This run uses the IHP SG13G2 PDK with a modified .lib file. The gates' delay, capacitance and power values were changed, so the results differ from those of the original IHP SG13G2. The other PDK files (.lef, .gds, wire RC) are unchanged.

`config.mk`:
```
export PLATFORM = ihp-sg13g2
export DESIGN_NAME = dm_present_chain_flat
export DESIGN_NICKNAME = d
export VERILOG_FILES = /design/src/rtl/dm_present_chain_if.sv /design/src/rtl/dm_present_chain.sv /design/src/flat_wrapper.sv
export SDC_FILE = /design/constraint.sdc
export NUM_CORES = 1
export LEC_CHECK = 0
export ABC_CLOCK_PERIOD_IN_PS = 34000
export BUFFER_PORTS_ARGS = -buffer_cell sg13g2_buf_2
export CORE_ASPECT_RATIO = 1.2
export CORE_MARGIN = 17
export CORE_UTILIZATION = 25
export DETAILED_ROUTE_END_ITERATION = 10
export GPL_ROUTABILITY_DRIVEN = 0
export LIB_FILES = /design/modified/sg13g2_stdcell_typ_1p20V_25C.lib
export PLACE_DENSITY = 0.5
export SETUP_SLACK_MARGIN = 0.4
export SYNTH_ARGS = -nofsm -noshare
export SYNTH_HDL_FRONTEND = slang
export SYNTH_SLANG_ARGS = --single-unit
```
`constraint.sdc`:
```
create_clock -name clk -period 34 [get_ports clk]
set_input_delay 6.8 -clock clk [delete_from_list [all_inputs] [get_ports clk]]
set_output_delay 6.8 -clock clk [all_outputs]
set_load 0.005 [all_outputs]
```
`src/rtl/dm_present_chain_if.sv`:
```
// Handshake/bus bundle between dm_present_chain and its surroundings
// (message source, PRESENT_ENCRYPT core, digest consumer).
// slave modport = chaining controller side; master modport = environment side.
// err_timeout only exists when DM_PRESENT_TIMEOUT_EN is defined.
interface dm_present_chain_if;
  // message input side
  logic         msg_valid;
  logic         msg_ready;
  logic [127:0] msg_block;
  logic         msg_last;
  // PRESENT_ENCRYPT core side
  logic         enc_load;
  logic [63:0]  enc_plaintext;
  logic [127:0] enc_key;
  logic         enc_done;
  logic [63:0]  enc_ciphertext;
  // result / status
  logic [63:0]  digest;
  logic         digest_valid;
  logic         busy;
`ifdef DM_PRESENT_TIMEOUT_EN
  logic         err_timeout;
`endif

  modport slave (
    input  msg_valid, msg_block, msg_last, enc_done, enc_ciphertext,
    output msg_ready, enc_load, enc_plaintext, enc_key, digest, digest_valid, busy
`ifdef DM_PRESENT_TIMEOUT_EN
    , output err_timeout
`endif
  );

  modport master (
    output msg_valid, msg_block, msg_last, enc_done, enc_ciphertext,
    input  msg_ready, enc_load, enc_plaintext, enc_key, digest, digest_valid, busy
`ifdef DM_PRESENT_TIMEOUT_EN
    , input err_timeout
`endif
  );
endinterface

```
`src/rtl/dm_present_chain.sv`:
```
// Purpose: Davies-Meyer chaining controller around PRESENT_ENCRYPT (H <= E_msg(H) xor H).
// Latency: handshake->enc_load 1 cycle; core done edge->H update 2 cycles; digest_valid 1 cycle after UPDATE.
// Backpressure: msg_ready is high only in IDLE; one block in flight, nothing queued.
//
// Ports:
//   clk, reset : system clock, asynchronous active-high reset
//   bus        : dm_present_chain_if.slave (message handshake, core load/key/plaintext,
//                core done/ciphertext, digest/digest_valid, busy[, err_timeout])
// Optional feature macro: DM_PRESENT_TIMEOUT_EN -- bounds the WAIT state to TIMEOUT_CYCLES
// and adds the sticky err_timeout flag (TIMEOUT_CYCLES only exists in that build).
module dm_present_chain #(
  parameter logic [63:0] IV = 64'h0000000000000000
`ifdef DM_PRESENT_TIMEOUT_EN
  ,
  parameter int unsigned TIMEOUT_CYCLES = 64
`endif
) (
  input logic               clk,
  input logic               reset,
  dm_present_chain_if.slave bus
);

  typedef enum logic [2:0] {
    S_IDLE   = 3'd0,
    S_LOAD   = 3'd1,
    S_ARM    = 3'd2,
    S_WAIT   = 3'd3,
    S_UPDATE = 3'd4,
    S_DONE   = 3'd5
  } state_t;

  state_t       r_state;
  logic [63:0]  r_h;           // chaining value
  logic [63:0]  r_cipher;      // ciphertext captured on the done edge
  logic [63:0]  r_plaintext;
  logic [127:0] r_key;
  logic [63:0]  r_digest;
  logic         r_last;
  logic         r_done_q;      // previous enc_done, for edge detection
  logic         r_msg_ready;
  logic         r_enc_load;
  logic         r_digest_valid;
  logic         r_busy;

  logic         w_done_edge;
  logic [63:0]  w_h_next;

  // Only a rising edge counts: a done level left over from the previous
  // operation has already been absorbed into r_done_q by the ARM cycle.
  assign w_done_edge = bus.enc_done && !r_done_q;
  assign w_h_next    = r_cipher ^ r_h;

`ifdef DM_PRESENT_TIMEOUT_EN
  localparam int unsigned        CNT_W    = (TIMEOUT_CYCLES > 1) ? $clog2(TIMEOUT_CYCLES) : 1;
  localparam logic [CNT_W-1:0]   CNT_LAST = CNT_W'(TIMEOUT_CYCLES - 1);
  logic [CNT_W-1:0] r_wait_cnt;
  logic             r_err_timeout;
  assign bus.err_timeout = r_err_timeout;
`endif

  always_ff @(posedge clk or posedge reset) begin
    if (reset) begin
      r_state        <= S_IDLE;
      r_h            <= IV;
      r_cipher       <= 64'h0;
      r_plaintext    <= IV;
      r_key          <= 128'h0;
      r_digest       <= 64'h0;
      r_last         <= 1'b0;
      r_done_q       <= 1'b0;
      r_msg_ready    <= 1'b1;
      r_enc_load     <= 1'b0;
      r_digest_valid <= 1'b0;
      r_busy         <= 1'b0;
`ifdef DM_PRESENT_TIMEOUT_EN
      r_wait_cnt     <= '0;
      r_err_timeout  <= 1'b0;
`endif
    end else begin
      r_done_q       <= bus.enc_done;
      // single-cycle pulses, raised only on the transitions below
      r_enc_load     <= 1'b0;
      r_digest_valid <= 1'b0;

      case (r_state)
        S_IDLE: begin
          if (bus.msg_valid && r_msg_ready) begin
            r_key       <= bus.msg_block;
            r_last      <= bus.msg_last;
            r_plaintext <= r_h;
            r_enc_load  <= 1'b1;
            r_msg_ready <= 1'b0;
            r_busy      <= 1'b1;
            r_state     <= S_LOAD;
          end
        end

        S_LOAD: begin
          r_state <= S_ARM;
        end

        S_ARM: begin
`ifdef DM_PRESENT_TIMEOUT_EN
          r_wait_cnt <= '0;
`endif
          r_state <= S_WAIT;
        end

        S_WAIT: begin
          if (w_done_edge) begin
            r_cipher <= bus.enc_ciphertext;
            r_state  <= S_UPDATE;
          end
`ifdef DM_PRESENT_TIMEOUT_EN
          else if (r_wait_cnt == CNT_LAST) begin
            // abandon the message: chain restarts from IV, no digest
            r_err_timeout <= 1'b1;
            r_h           <= IV;
            r_msg_ready   <= 1'b1;
            r_busy        <= 1'b0;
            r_state       <= S_IDLE;
          end else begin
            r_wait_cnt <= r_wait_cnt + 1'b1;
          end
`endif
        end

        S_UPDATE: begin
          r_h <= w_h_next;
          if (r_last) begin
            r_digest       <= w_h_next;
            r_digest_valid <= 1'b1;
            r_state        <= S_DONE;
          end else begin
            r_msg_ready <= 1'b1;
            r_busy      <= 1'b0;
            r_state     <= S_IDLE;
          end
        end

        S_DONE: begin
          r_h         <= IV;
          r_msg_ready <= 1'b1;
          r_busy      <= 1'b0;
          r_state     <= S_IDLE;
        end

        default: begin
          r_msg_ready <= 1'b1;
          r_busy      <= 1'b0;
          r_state     <= S_IDLE;
        end
      endcase
    end
  end

  assign bus.msg_ready     = r_msg_ready;
  assign bus.enc_load      = r_enc_load;
  assign bus.enc_plaintext = r_plaintext;
  assign bus.enc_key       = r_key;
  assign bus.digest        = r_digest;
  assign bus.digest_valid  = r_digest_valid;
  assign bus.busy          = r_busy;

endmodule

```
`src/flat_wrapper.sv`:
```
// flat-port wrapper written by rule: the top's interface ports become plain ports
module dm_present_chain_flat 
#(
  parameter logic [63:0] IV = 64'h0000000000000000

)
  (clk, reset, bus_msg_valid, bus_msg_block, bus_msg_last, bus_enc_done, bus_enc_ciphertext, bus_msg_ready, bus_enc_load, bus_enc_plaintext, bus_enc_key, bus_digest, bus_digest_valid, bus_busy);
  dm_present_chain_if bus_i ();
  input logic clk;
  input logic reset;
  input wire logic [$bits(bus_i.msg_valid)-1:0] bus_msg_valid;
  input wire logic [$bits(bus_i.msg_block)-1:0] bus_msg_block;
  input wire logic [$bits(bus_i.msg_last)-1:0] bus_msg_last;
  input wire logic [$bits(bus_i.enc_done)-1:0] bus_enc_done;
  input wire logic [$bits(bus_i.enc_ciphertext)-1:0] bus_enc_ciphertext;
  output wire logic [$bits(bus_i.msg_ready)-1:0] bus_msg_ready;
  output wire logic [$bits(bus_i.enc_load)-1:0] bus_enc_load;
  output wire logic [$bits(bus_i.enc_plaintext)-1:0] bus_enc_plaintext;
  output wire logic [$bits(bus_i.enc_key)-1:0] bus_enc_key;
  output wire logic [$bits(bus_i.digest)-1:0] bus_digest;
  output wire logic [$bits(bus_i.digest_valid)-1:0] bus_digest_valid;
  output wire logic [$bits(bus_i.busy)-1:0] bus_busy;
  assign bus_i.msg_valid = bus_msg_valid;
  assign bus_i.msg_block = bus_msg_block;
  assign bus_i.msg_last = bus_msg_last;
  assign bus_i.enc_done = bus_enc_done;
  assign bus_i.enc_ciphertext = bus_enc_ciphertext;
  assign bus_msg_ready = bus_i.msg_ready;
  assign bus_enc_load = bus_i.enc_load;
  assign bus_enc_plaintext = bus_i.enc_plaintext;
  assign bus_enc_key = bus_i.enc_key;
  assign bus_digest = bus_i.digest;
  assign bus_digest_valid = bus_i.digest_valid;
  assign bus_busy = bus_i.busy;
  dm_present_chain #(.IV(IV)) u_core (.clk(clk), .reset(reset), .bus(bus_i));
endmodule
```
`ihp-sg13g2_excerpts/config.mk`:
```
# From ihp-sg13g2/config.mk (excerpt)
# A value set with ?= is a default, which the design's own settings replace.
export DONT_USE_CELLS += \
sg13g2_lgcp_1 \
sg13g2_sighold \
sg13g2_slgcp_1 \
sg13g2_dfrbp_2
export IO_PLACER_V ?= Metal2
export IO_PLACER_H ?= Metal3
export CORE_MARGIN ?= 17.5
export PLACE_DENSITY ?= 0.65
export MIN_ROUTING_LAYER    ?= Metal2
export MAX_ROUTING_LAYER    ?= Metal5
```
`ihp-sg13g2_excerpts/tech.lef`:
```
# From ihp-sg13g2/lef/sg13g2_tech.lef (excerpt)
LAYER Metal1
  TYPE ROUTING ;
  DIRECTION HORIZONTAL ;
  PITCH 0.42 ;
  WIDTH 0.16 ;
END Metal1
LAYER Metal2
  TYPE ROUTING ;
  DIRECTION VERTICAL ;
  PITCH 0.48 ;
  WIDTH 0.20 ;
END Metal2
LAYER Metal3
  TYPE ROUTING ;
  DIRECTION HORIZONTAL ;
  PITCH 0.42 ;
  WIDTH 0.20 ;
END Metal3
LAYER Metal4
  TYPE ROUTING ;
  DIRECTION VERTICAL ;
  PITCH 0.48 ;
  WIDTH 0.20 ;
END Metal4
LAYER Metal5
  TYPE ROUTING ;
  DIRECTION HORIZONTAL ;
  PITCH 0.42 ;
  WIDTH 0.20 ;
END Metal5
# From ihp-sg13g2/lef/sg13g2_stdcell.lef (excerpt)
SITE CoreSite
  CLASS CORE ;
  SIZE 0.48 BY 3.78 ;
END CoreSite
```
`ihp-sg13g2_excerpts/setRC.tcl`:
```
# From ihp-sg13g2/setRC.tcl (excerpt)
# Resistance in kohm and capacitance in pF, per um of wire. Final timing uses extracted values instead.
set_layer_rc -layer Metal2 -resistance 2.53519E-03 -capacitance 1.69121E-04
set_layer_rc -layer Metal3 -resistance 1.54329E-03 -capacitance 1.82832E-04
set_layer_rc -layer Metal4 -resistance 6.31424E-04 -capacitance 1.66454E-04
set_layer_rc -layer Metal5 -resistance 6.84051E-04 -capacitance 8.57431E-05
set_wire_rc -signal -resistance 2.07259E-03 -capacitance 1.73072E-04
set_wire_rc -clock -resistance 2.48603E-03 -capacitance 1.44812E-04
```
`ihp-sg13g2_excerpts/modified/cells.lib`:
```
/* modified .lib: these are not the original PDK's values */
/* Excerpt of the modified library that the flow read. It holds, for a selection of cell families,
   the type with the most instances after synthesis of run 1. It also covers part of the worst setup
   path after synthesis of run 1. Delay tables are given for some arcs of that path, cut to the rows
   and columns near its slews and loads. Where several tables fit an arc's edges, the slowest sets
   its delay; tables that set no delay on this path are left out. The other tables are samples, cut
   to their first index points. Other cells, attributes and tables are omitted. */
/* /design/modified/sg13g2_stdcell_typ_1p20V_25C.lib (modified) */
library (sg13g2_stdcell_typ_1p20V_25C) {
  delay_model : table_lookup;
  capacitive_load_unit (1,pf);
  leakage_power_unit : "1pW";
  time_unit : "1ns";
  voltage_unit : "1V";
  input_threshold_pct_fall : 50;
  input_threshold_pct_rise : 50;
  nom_voltage : 1.2;
  output_threshold_pct_fall : 50;
  output_threshold_pct_rise : 50;
  slew_lower_threshold_pct_fall : 20;
  slew_lower_threshold_pct_rise : 20;
  slew_upper_threshold_pct_fall : 80;
  slew_upper_threshold_pct_rise : 80;
  power_lut_template (POWER_7x7ds1) {
    variable_1 : input_transition_time;
    variable_2 : total_output_net_capacitance;
  }
  lu_table_template (TIMING_DELAY_7x7ds1) {
    variable_1 : input_net_transition;
    variable_2 : total_output_net_capacitance;
  }
  power_lut_template (passive_POWER_7x1ds1) {
    variable_1 : input_transition_time;
  }
  cell (sg13g2_a21oi_1) {
    area : 9.072;
    cell_leakage_power : 70.9757;
    pin (Y) {
      direction : "output";
      function : "!((A1*A2)+B1)";
      timing () {
        related_pin : "A1";
        timing_sense : negative_unate;
        timing_type : combinational;
        cell_rise (TIMING_DELAY_7x7ds1) {
          index_1 ("0.0186, 0.0966");
          index_2 ("0.001, 0.0234");
          values ( \
            "0.0539467, 0.205508", \
            "0.083545, 0.242836" \
          );
        }
      }
    }
    pin (A1) {
      direction : "input";
      capacitance : 0.00259197;
    }
    pin (A2) {
      direction : "input";
      capacitance : 0.00262256;
    }
    pin (B1) {
      direction : "input";
      capacitance : 0.00247533;
    }
  }
  cell (sg13g2_and3_1) {
    area : 12.7008;
    cell_leakage_power : 101.197;
    pin (X) {
      direction : "output";
      function : "(A*B*C)";
      timing () {
        related_pin : "A";
        timing_sense : positive_unate;
        timing_type : combinational;
        cell_rise (TIMING_DELAY_7x7ds1) {
          index_1 ("0.0186, 0.0966, 0.174");
          index_2 ("0.001, 0.0234, 0.039");
          values ( \
            "0.0934964, 0.172128, 0.21785", \
            "0.126568, 0.205731, 0.251752", \
            "0.150643, 0.231402, 0.277446" \
          );
        }
      }
    }
    pin (A) {
      direction : "input";
      capacitance : 0.00286536;
    }
    pin (B) {
      direction : "input";
      capacitance : 0.00284128;
    }
    pin (C) {
      direction : "input";
      capacitance : 0.0028504;
    }
  }
  cell (sg13g2_buf_16) {
    area : 45.36;
    cell_leakage_power : 637.279;
    pin (X) {
      direction : "output";
      function : "A";
      timing () {
        related_pin : "A";
        timing_sense : positive_unate;
        timing_type : combinational;
        cell_rise (TIMING_DELAY_7x7ds1) {
          index_1 ("0.0186, 0.0966, 0.174");
          index_2 ("0.001, 0.3744");
          values ( \
            "0.069962, 0.162428", \
            "0.117012, 0.21097", \
            "0.147533, 0.24401" \
          );
        }
      }
      internal_power () {
        related_pin : "A";
        rise_power (POWER_7x7ds1) {
          index_1 ("0.0186, 0.0966, 0.174");
          index_2 ("0.001, 0.3744");
          values ( \
            "0.0988841, 0.110042", \
            "0.0973292, 0.105073", \
            "0.0989132, 0.103376" \
          );
        }
      }
    }
    pin (A) {
      direction : "input";
      capacitance : 0.0150039;
    }
  }
  cell (sg13g2_buf_8) {
    area : 23.5872;
    pin (X) {
      direction : "output";
      function : "A";
      timing () {
        related_pin : "A";
        timing_sense : positive_unate;
        timing_type : combinational;
        cell_rise (TIMING_DELAY_7x7ds1) {
          index_1 ("0.174, 0.3294, 0.6408");
          index_2 ("0.001, 0.1872");
          values ( \
            "0.147845, 0.24282", \
            "0.192305, 0.292859", \
            "0.253605, 0.366104" \
          );
        }
      }
    }
    pin (A) {
      direction : "input";
      capacitance : 0.00753789;
    }
  }
  cell (sg13g2_dfrbpq_1) {
    area : 48.9888;
    cell_leakage_power : 316.52;
    pin (Q) {
      direction : "output";
      function : "IQ";
      timing () {
        related_pin : "CLK";
        timing_sense : non_unate;
        timing_type : rising_edge;
        cell_rise (TIMING_DELAY_7x7ds1) {
          index_1 ("0.0186, 0.0966, 0.174");
          index_2 ("0.001, 0.0234");
          values ( \
            "0.231342, 0.327903", \
            "0.286947, 0.384359", \
            "0.324937, 0.42217" \
          );
        }
      }
    }
    pin (CLK) {
      direction : "input";
      capacitance : 0.00243732;
      internal_power () {
        rise_power (passive_POWER_7x1ds1) {
          index_1 ("0.0186, 0.0966");
          values ( \
            "0.0229773, 0.0221738" \
          );
        }
      }
    }
    pin (D) {
      direction : "input";
      capacitance : 0.00124927;
    }
    pin (RESET_B) {
      direction : "input";
      capacitance : 0.00447626;
    }
    ff (IQ,IQN) {
      clear : "RESET_B'";
      clocked_on : "CLK";
      next_state : "D";
    }
  }
  cell (sg13g2_inv_1) {
    area : 5.4432;
    cell_leakage_power : 27.0914;
    pin (Y) {
      direction : "output";
      function : "!(A)";
      timing () {
        related_pin : "A";
        timing_sense : negative_unate;
        timing_type : combinational;
        cell_rise (TIMING_DELAY_7x7ds1) {
          index_1 ("0.0186, 0.0966, 0.174");
          index_2 ("0.001, 0.0234");
          values ( \
            "0.0289962, 0.119705", \
            "0.0561651, 0.179604", \
            "0.0697376, 0.227052" \
          );
        }
      }
    }
    pin (A) {
      direction : "input";
      capacitance : 0.00226529;
    }
  }
  cell (sg13g2_mux2_1) {
    area : 18.144;
    cell_leakage_power : 91.1454;
    pin (X) {
      direction : "output";
      function : "(!S*A0)+(S*A1)";
      timing () {
        related_pin : "S";
        timing_sense : negative_unate;
        timing_type : combinational;
        when : "(A0 * !A1)";
        cell_fall (TIMING_DELAY_7x7ds1) {
          index_1 ("0.0186, 0.0966");
          index_2 ("0.001, 0.0234, 0.039");
          values ( \
            "0.158012, 0.23334, 0.274525", \
            "0.196071, 0.271317, 0.31264" \
          );
        }
      }
      internal_power () {
        related_pin : "S";
        rise_power (POWER_7x7ds1) {
          index_1 ("0.0186, 0.0966, 0.174");
          index_2 ("0.001, 0.0234");
          values ( \
            "0.0134336, 0.0139969", \
            "0.0132984, 0.0138332", \
            "0.0132523, 0.0136822" \
          );
        }
      }
    }
    pin (A0) {
      direction : "input";
      capacitance : 0.00264152;
    }
    pin (A1) {
      direction : "input";
      capacitance : 0.00274038;
    }
    pin (S) {
      direction : "input";
      capacitance : 0.00479779;
    }
  }
  cell (sg13g2_nand2b_1) {
    area : 9.072;
    cell_leakage_power : 56.5919;
    pin (Y) {
      direction : "output";
      function : "!(!A_N*B)";
    }
    pin (A_N) {
      direction : "input";
      capacitance : 0.0017489;
    }
    pin (B) {
      direction : "input";
      capacitance : 0.00235979;
    }
  }
  cell (sg13g2_nand2b_2) {
    area : 14.5152;
    pin (Y) {
      direction : "output";
      function : "!(!A_N*B)";
      timing () {
        related_pin : "B";
        timing_sense : negative_unate;
        timing_type : combinational;
        cell_fall (TIMING_DELAY_7x7ds1) {
          index_1 ("0.0186, 0.0966");
          index_2 ("0.001, 0.0468, 0.078");
          values ( \
            "0.0401449, 0.18848, 0.285894", \
            "0.0708807, 0.248749, 0.347262" \
          );
        }
      }
    }
    pin (A_N) {
      direction : "input";
      capacitance : 0.00171575;
    }
    pin (B) {
      direction : "input";
      capacitance : 0.00438021;
    }
  }
  cell (sg13g2_nor2_1) {
    area : 7.2576;
    cell_leakage_power : 33.9986;
    pin (Y) {
      direction : "output";
      function : "!(A+B)";
    }
    pin (A) {
      direction : "input";
      capacitance : 0.0026758;
    }
    pin (B) {
      direction : "input";
      capacitance : 0.00256877;
    }
  }
  cell (sg13g2_nor4_2) {
    area : 21.7728;
    pin (Y) {
      direction : "output";
      function : "!(A+B+C+D)";
      timing () {
        related_pin : "D";
        timing_sense : negative_unate;
        timing_type : combinational;
        cell_rise (TIMING_DELAY_7x7ds1) {
          index_1 ("0.0186, 0.0966");
          index_2 ("0.001, 0.0468, 0.078");
          values ( \
            "0.0977575, 0.533665, 0.823661", \
            "0.135863, 0.573884, 0.865001" \
          );
        }
      }
    }
    pin (A) {
      direction : "input";
      capacitance : 0.00506781;
    }
    pin (B) {
      direction : "input";
      capacitance : 0.0050311;
    }
    pin (C) {
      direction : "input";
      capacitance : 0.00499141;
    }
    pin (D) {
      direction : "input";
      capacitance : 0.00486989;
    }
  }
  cell (sg13g2_o21ai_1) {
    area : 9.072;
    cell_leakage_power : 73.4512;
    pin (Y) {
      direction : "output";
      function : "!((A1+A2)*B1)";
      timing () {
        related_pin : "A1";
        timing_sense : negative_unate;
        timing_type : combinational;
        cell_rise (TIMING_DELAY_7x7ds1) {
          index_1 ("0.0186, 0.0966, 0.174");
          index_2 ("0.001, 0.0234");
          values ( \
            "0.0808782, 0.270589", \
            "0.115371, 0.309799", \
            "0.1378, 0.343356" \
          );
        }
      }
    }
    pin (A1) {
      direction : "input";
      capacitance : 0.00337155;
    }
    pin (A2) {
      direction : "input";
      capacitance : 0.0033406;
    }
    pin (B1) {
      direction : "input";
      capacitance : 0.00320963;
    }
  }
  cell (sg13g2_or2_1) {
    area : 9.072;
    cell_leakage_power : 39.0643;
    pin (X) {
      direction : "output";
      function : "(A+B)";
      timing () {
        related_pin : "A";
        timing_sense : positive_unate;
        timing_type : combinational;
        cell_rise (TIMING_DELAY_7x7ds1) {
          index_1 ("0.0186, 0.0966");
          index_2 ("0.001, 0.0234");
          values ( \
            "0.0980781, 0.212873", \
            "0.162743, 0.278449" \
          );
        }
      }
    }
    pin (A) {
      direction : "input";
      capacitance : 0.00239469;
    }
    pin (B) {
      direction : "input";
      capacitance : 0.00222821;
    }
  }
  cell (sg13g2_xor2_1) {
    area : 14.5152;
    cell_leakage_power : 116.435;
    pin (X) {
      direction : "output";
      function : "(A^B)";
      timing () {
        related_pin : "A";
        timing_sense : non_unate;
        timing_type : combinational;
        cell_rise (TIMING_DELAY_7x7ds1) {
          index_1 ("0.0186, 0.0966, 0.174");
          index_2 ("0.001, 0.0234");
          values ( \
            "0.107469, 0.348921", \
            "0.159831, 0.409494", \
            "0.191876, 0.460483" \
          );
        }
      }
    }
    pin (A) {
      direction : "input";
      capacitance : 0.00511329;
    }
    pin (B) {
      direction : "input";
      capacitance : 0.00457069;
    }
  }
}
```
The following results are with the modified .lib, not the original.
Word level (Yosys, flattened, before mapping)
Cells that the tools add are included.

Reductions and logical operators: 11. Bitwise gates (word level): 2. Equality and inequality tests: 8. Muxes and demuxes: 15.

Operators with widths (number): $pmux 64 s2 (1); $xor 64x64->64 (1); $pmux 3 s5 (1); $mux 3 (3); $mux 1 (8); $reduce_and 2->1 (4); $eq 3x2->1 const B (2); $eq 3x3->1 const B (2); $pmux 1 s3 (2); $ne 2x1->1 const B (2); $eq 3x1->1 const B (1); $logic_not 3->1 (1); $reduce_and 3->1 (1); $reduce_or 3->1 (1); $logic_and 1x1->1 (2); $ne 2x2->1 const B (1); $reduce_bool 2->1 (1); $logic_not 1->1 (1); $not 1->1 (1).

Flip-flop bits (word level): 393. Output and inout port bits: 260.

Logic depth before layout (Yosys ltp)
Gate-level depths: netlist of run 1.

Word-level depth: 4. Mapped depth: 7. Mapped depth without buffers: 3.

Least setup slack after synthesis of run 1
OpenSTA, ideal clock, no wires.

Path type: input to register. Start point: input bus_msg_valid. End point: register u_core.r_key[100] (netlist: u_core.bus.enc_key[100]). Required time: 33818 ps. Path slack: 26194 ps. Stages: 6. Arrival time: 7623 ps. Cells stage by stage: nand2b_2 -> nor4_2 -> buf_8 -> buf_16 -> buf_16 -> mux2_1.

Longest elaborated chain between the ends: 2.

Ends and longest elaborated chain: start: declaration (RTL line flat_wrapper.sv:11) `input wire logic [$bits(bus_i.msg_valid)-1:0] bus_msg_valid;`; $logic_and 1x1->1 (RTL line dm_present_chain.sv:87) `if (bus.msg_valid && r_msg_ready) begin`; $reduce_and 2->1 (no line); end signal: assignment (RTL line dm_present_chain.sv:88) `r_key <= bus.msg_block;`; end: declaration (RTL line dm_present_chain.sv:36) `logic [127:0] r_key;`.

Every way passes these cells. A chain may end at the register's enable or synchronous reset.

Use of the excerpt's cells after synthesis of run 1
Instances and area: dfrbpq_1 (number 393, area 19252.6 sq um); mux2_1 (number 321, area 5824.2 sq um); o21ai_1 (number 112, area 1016.1 sq um); nand2b_1 (number 47, area 426.4 sq um); nor2_1 (number 47, area 341.1 sq um); xor2_1 (number 46, area 667.7 sq um); buf_16 (number 26, area 1179.4 sq um); a21oi_1 (number 20, area 181.4 sq um); buf_8 (number 19, area 448.2 sq um); or2_1 (number 19, area 172.4 sq um); inv_1 (number 3, area 16.3 sq um); nand2b_2 (number 2, area 29.0 sq um); nor4_2 (number 1, area 21.8 sq um); and3_1 (number 1, area 12.7 sq um); other types (12) (number 83, area 736.6 sq um); all cells (number 1140, area 30325.9 sq um).

Cell delays on the worst setup path before layout of run 1
OpenSTA, ideal clock, no wires.

Path type: input to register. Arrival at the input port: 6.8000 ns.

Arc by arc: nand2b_2 (pins B -> Y, edge in and out rise -> fall, input slew 0.0000 ns, output load 0.0072 pF, cell delay 0.0519 ns, output arrival 6.8519 ns); nor4_2 (pins D -> Y, edge in and out fall -> rise, input slew 0.0558 ns, output load 0.0077 pF, cell delay 0.1795 ns, output arrival 7.0314 ns); buf_8 (pins A -> X, edge in and out rise -> rise, input slew 0.2018 ns, output load 0.0688 pF, cell delay 0.1908 ns, output arrival 7.2222 ns); buf_16 (pins A -> X, edge in and out rise -> rise, input slew 0.0674 ns, output load 0.1220 pF, cell delay 0.1297 ns, output arrival 7.3518 ns); buf_16 (pins A -> X, edge in and out rise -> rise, input slew 0.0571 ns, output load 0.0484 pF, cell delay 0.1050 ns, output arrival 7.4568 ns); mux2_1 (pins S -> X, edge in and out rise -> fall, input slew 0.0346 ns, output load 0.0013 pF, cell delay 0.1667 ns, output arrival 7.6235 ns).

Arrival time: 7.6235 ns. Required time: 33.8176 ns. Path slack: 26.1942 ns.

The following results are with the modified .lib, not the original.
==> results_dict.tcl, run 1 <==
set metrics [dict create \
    metal3_wirelength_um 36900 \
    taps 0 \
    vdd.ir_drop.worst_mv 0.731 \
    cp-start-kind "input pin" \
    io_buffers 456 \
    cts_buffers 59 \
    drc 0 \
    crit_type "in2async" \
    slowest_delay_ns 0.33 \
    core_area_sq_um 120000 \
    synth_top_area_cell "dfrbpq_1" \
    die_w_um 352 \
    synth_top_flop_cell "dfrbpq_1" \
    setup_viol 0 \
    slew_violations 0 \
    end_kind "asynchronous set/reset pin" \
    start_util 0.253 \
    cts_sinks 393 \
    wl_metal2_um 31000 \
    ys_top_cells_by_area "dfrbpq_1 (63%), mux2_1 (19%), buf_16 (3.9%)" \
    dp_hpwl_um 54200 \
    max-slew-margin-rel 0.713 \
    via_per_inst 5.90 \
    drv_fanout 0 \
    dr.pass1.iters 4 \
    io_pins 457 \
    grt_antenna_before_repair 1 \
    clock_skew_ns 0.00881 \
    power_density_nw_per_um2 78.2 \
    finalWorstSetupSlack_ns 24.46 \
    status "complete, no violations" \
    root_buffer "buf_16" \
    seq_area_frac_synth 0.635 \
    finalSetupTns_ns 0 \
    avgSynthCellArea_sq_um 26.6 \
    cts_setup_buffers 0 \
    critPathSlowestCell "buf_1" \
    grt_first_pass_wirelength_um 97500 \
    leakage_nw 2300 \
    grtUsageTotal 0.0594 \
    finish.utilization 0.306 \
    regArea_sq_um 19300 \
    syn-instance-count 1140 \
    preCtsSetupSlack_ns 23.94 \
    rsz0062_at_grt "false" \
    cap_violations 0 \
    multiInputGateArea_sq_um 9280 \
    ys.warnings.count 1 \
    cp_max_fo 8 \
    htree_levels 3 \
    num-fill-cells 7672 \
    grt_overflow 0 \
    n_antenna_cell 0 \
    die_area_sq_um 146000 \
    synth-seq-cells 393 \
    routed_wirelength_um 68100 \
    grt_pass1_vias 12000 \
    fp-row-count 100 \
    wl_metal4_um 218 \
    vias 10300 \
    total_power_mw 2.87 \
    synthesis.area_sq_um 30300 \
    grt_max_degree 9 \
    final-hold-violation-count 0 \
    nNetsFinal 1936 \
    drt_iter0_drc 404 \
    tightest_slew_ns 0.719 \
    fin_crit_sh 0.281 \
    crit_chain "buf_2 -> inv_1 -> buf_1 -> buf_1 -> buf_1 -> buf_1 -> buf_1 -> buf_1 -> buf_1 -> buf_1 -> buf_1" \
    post_drt_wl_per_cell_um 39.1 \
    clock_latency_ns 0.37 \
    cts_resized 0 \
    synth_fp_nets 1337 \
    synth.most_common_cell "dfrbpq_1" \
    crit_top_cell "buf_1" \
    period_minus_slack_ns 9.54 \
    cts_tree "done" \
    max_freq_ghz 0.105 \
    arrival_ns 9.62 \
    clk_pin_slew_ns 0.03 \
    cp.required_ns 34.08 \
    ys_top_cells_by_count "dfrbpq_1 (393), mux2_1 (321), o21ai_1 (112)" \
    die_h_um 416 \
    cts-hold-fix-buffers 0 \
    yosysTopAreaCellShare 0.635 \
    area_delta_synth_final_pct 21.1 \
    antenna_left 0 \
    drive_above_1_share 0.303 \
    yosysUniqueCellTypes 26 \
    clk_path_buf_depth 3 \
    min_path_type "reg2reg" \
]
layout by cell type, fill, tap and decap left out, types with 20 or more instances in the layout:
master,synthesis,final
a21oi_1,20,20
nand2b_1,47,47
buf_16,26,66
buf_2,5,457
xor2_1,46,46
o21ai_1,112,112
dfrbpq_1,393,393
nor2_1,47,47
mux2_1,321,321
buf_1,9,144
nor2b_1,38,38
metrics by stage:
stage               cells  instance area, sq um  hold WS [ns]
floorplan            1140                 30300         0.413
global placement     1678                 33700         0.425
detailed placement   1678                 33700         0.426
CTS                  1745                 36700         0.441
global route         1745                 36700         0.451
finish               1745                 36700         0.435
where the power goes:
part           internal, mW  switching (mW)  total [mW]
Combinational         0.299           0.128       0.427
Sequential             1.85          0.0873        1.93
Clock                 0.380           0.130       0.512
sequential cells by signal, summed over array words and instances, names as in the netlist:
name / cells
u_core.r_cipher: 64
u_core.r_h: 64
u_core.bus.enc_load: 1
u_core.bus.busy: 1
u_core.r_last: 1
u_core.bus.digest: 64
u_core.r_state: 3
u_core.bus.enc_key: 128
u_core.bus.digest_valid: 1
u_core.bus.msg_ready: 1
u_core.r_done_q: 1
u_core.bus.enc_plaintext: 64
metal layers:
layer / vias to the layer above / share of wire / global-route usage
Metal1: 5480 / - / -
Metal2: 4761 / 0.45 / 0.121
Metal3: 49 / 0.54 / 0.116
Metal4: 6 / 0.0032 / 0
Metal5: - / 0.00034 / 0
logic make-up after synthesis:
| kind of cell | count (synthesis) | synth area share |
|---|---|---|
| buffers and inverters | 65 | 0.0593 |
| muxes | 321 | 0.192 |
| DFF | 393 | 0.635 |
| xor gates and xnor gates | 46 | 0.0220 |
| AOI/OAI and AO/OA | 132 | 0.0395 |
| and+or+nand+nor | 183 | 0.0523 |
area by class of cell:
class                      count  share of cell area
timing repair buffer         600               0.141
sequential                   393               0.524
multi-input combinational    682               0.253
clock buffer                  67              0.0818
inverter                       3            0.000445
worst max-delay path: cells and delay by family:
kind                   cells  cell delay [ns]
buffers and inverters     11             2.81
final timing paths:
path / start / to / cells past startpoint / slack (ns)
max in group clk: bus_msg_valid / u_core.bus.enc_plaintext[18] / 9 / 24.83
max: reset / u_core.bus.digest[39] / 11 / 24.46
max reg2reg: u_core.bus.msg_ready / u_core.bus.enc_plaintext[18] / 8 / 30.92
min: u_core.bus.enc_key[39] / u_core.bus.enc_key[39] / 1 / 0.43
min reg2reg: u_core.bus.enc_key[39] / u_core.bus.enc_key[39] / 1 / 0.43
min in group asynchronous: reset / u_core.bus.enc_key[60] / 2 / 6.93
No activity file was read; power rests on OpenSTA's default activity.
==> inputs of run 2 (changes only) <==
--- a/config.mk
+++ b/config.mk
@@ -5,7 +5,7 @@
 export SDC_FILE = /design/constraint.sdc
 export NUM_CORES = 1
 export LEC_CHECK = 0
-export ABC_CLOCK_PERIOD_IN_PS = 34000
+export ABC_CLOCK_PERIOD_IN_PS = 9700
 export BUFFER_PORTS_ARGS = -buffer_cell sg13g2_buf_2
 export CORE_ASPECT_RATIO = 1.2
 export CORE_MARGIN = 17
==> constraint.sdc (replaced) <==
create_clock -name clk -period 9.7 [get_ports clk]
set_input_delay 1.94 -clock clk [delete_from_list [all_inputs] [get_ports clk]]
set_output_delay 1.94 -clock clk [all_outputs]
set_load 0.005 [all_outputs]
The following results are with the modified .lib, not the original.
==> run 2 against run 1 <==
- final cell count barely moved
- clock-buffer cell count unchanged
- sequential share of layout area about the same
- combinational power rose to 3.5 times the previous value
- clock power rose to 3.5 times the previous value
- sequential power rose to 3.5 times the previous value
- largest power group unchanged
- hold slack gained 0.0014 ns
- largest cell class unchanged
==> results_dict.tcl, run 2 (synthesis gave the netlist of run 1 again) <==
set metrics [dict create \
    status "complete, no violations" \
    power_density_nw_per_um2 274 \
    via_per_inst 5.90 \
    max-slew-margin-rel 0.752 \
    dp_hpwl_um 53900 \
    cts_resized 0 \
    core_area_sq_um 120000 \
    wl_metal2_um 31200 \
    end_kind "flip-flop" \
    clk_pin_slew_ns 0.03 \
    clock_skew_ns 0.00761 \
    crit_chain "buf_2 -> nand2b_2 -> nor4_2 -> buf_1 -> buf_1 -> buf_1 -> buf_1 -> buf_1 -> mux2_1" \
    clkPwrFrac 0.177 \
    io_buffers 456 \
    grt_antenna_before_repair 3 \
    die_w_um 352 \
    final_cell_mix "buf_2 (457), dfrbpq_1 (393), mux2_1 (321)" \
    cts-hold-fix-buffers 0 \
    vdd.ir_drop.worst_mv 2.12 \
    dr.pass1.iters 4 \
    start_util 0.253 \
    root_buffer "buf_16" \
    die_h_um 416 \
    grt_first_pass_wirelength_um 96700 \
    cp-start-kind "input pin" \
    final_common_cell "buf_2" \
    post_drt_wl_per_cell_um 39.0 \
    grtUsageTotal 0.0589 \
    final-hold-violation-count 0 \
    reg2reg_slack_ns 6.62 \
    rsz0062_at_grt "false" \
    grt_overflow 0 \
    slowest_delay_ns 0.35 \
    crit_type "in2reg" \
    drt_iter0_drc 344 \
    cts_tree "done" \
    critPathSlowestCell "buf_1" \
    finalSetupTns_ns 0 \
    intPower_mw 8.85 \
    leakage_nw 2290 \
    clock_latency_ns 0.37 \
    slew_violations 0 \
    setup_viol 0 \
    die_area_sq_um 146000 \
    preCtsSetupSlack_ns 5.13 \
    taps 0 \
    p_sw_mw 1.20 \
    grt_max_degree 9 \
    vias 10300 \
    clk_path_buf_depth 3 \
    io_pins 457 \
    switching_share 0.120 \
    tightest_slew_ns 0.621 \
    max_freq_ghz 0.244 \
    area_delta_synth_final_pct 21.1 \
    cp_max_fo 8 \
    cts_setup_buffers 0 \
    antenna_left 0 \
    num-fill-cells 7688 \
    comb_power_share 0.148 \
    min_path_type "reg2reg" \
    finalWorstSetupSlack_ns 5.60 \
    drive_above_1_share 0.304 \
    drc 0 \
    wl_metal4_um 172 \
    fin_crit_sh 0.423 \
    seq_power_share 0.674 \
    period_minus_slack_ns 4.10 \
    htree_levels 3 \
    cts_buffers 59 \
    cp.required_ns 9.89 \
    metal3_wirelength_um 36600 \
    total_power_mw 10.1 \
    largest_reg_flops 128 \
    arrival_ns 4.29 \
    drv_fanout 0 \
    cap_violations 0 \
    n_antenna_cell 0 \
    fp-row-count 100 \
    nNetsFinal 1937 \
    routed_wirelength_um 68000 \
    crit_top_cell "buf_1" \
    cts_sinks 393 \
    grt_pass1_vias 11800 \
]
run 2: cell types whose count changed in the layout (fill, tap and decap cells not counted):
cell	before	now
buf_1	144	145
inv_1	3	2
inv_2	0	1
run 2: power groups by stage:
stage | registers, mW | logic [mW] | clock network (mW)
floorplan | 6.80 | 1.00 | 0
global placement | 6.83 | 1.50 | 0
detailed placement | 6.83 | 1.52 | 0
CTS | 6.79 | 1.51 | 1.81
global route | 6.85 | 1.61 | 1.87
finish | 6.78 | 1.49 | 1.78
run 2: stage by stage:
stage                     hold WS (ns)  area (sq um)  utilization  instances
after detailed placement         0.426         33700        0.281       1679
after floorplan                  0.413         30300            -       1140
after global placement           0.426         33700        0.281       1679
final                            0.436         36700        0.306       1746
after global routing             0.449         36700        0.306       1746
after CTS                        0.440         36700        0.306       1746
run 2: area by class of cell:
| type | instances | area, sq um | area share |
|---|---|---|---|
| clock buffer | 67 | 3000 | 0.0817 |
| inverter | 3 | 18.1 | 0.000494 |
| multi-input combinational | 682 | 9280 | 0.252 |
| timing repair buffer | 601 | 5190 | 0.141 |
| sequential | 393 | 19300 | 0.524 |
run 2: critical path: cells and delay by family:
kind          cells  cell delay [ns]
buf+inv           6             1.69
mux               1             0.25
simple gates      2             0.40
run 2: worst paths after layout:
check	to	cells after the start	startpoint
setup / recovery	u_core.bus.enc_key[63]	9	bus_msg_valid
hold / removal	u_core.bus.enc_plaintext[22]	1	u_core.bus.enc_plaintext[22]
max in group asynchronous	u_core.r_cipher[35]	9	reset
setup reg to reg	u_core.bus.digest[26]	8	u_core.r_state[1]
hold reg to reg	u_core.bus.enc_plaintext[22]	1	u_core.bus.enc_plaintext[22]
min in group asynchronous	u_core.bus.enc_key[28]	2	reset
run 2: layer usage:
layer | part of all wire | track usage | vias up
Metal5 | 0.00057 | 0 | -
Metal2 | 0.46 | 0.120 | 4796
Metal3 | 0.54 | 0.115 | 47
Metal4 | 0.0025 | 0 | 6
Metal1 | - | - | 5460
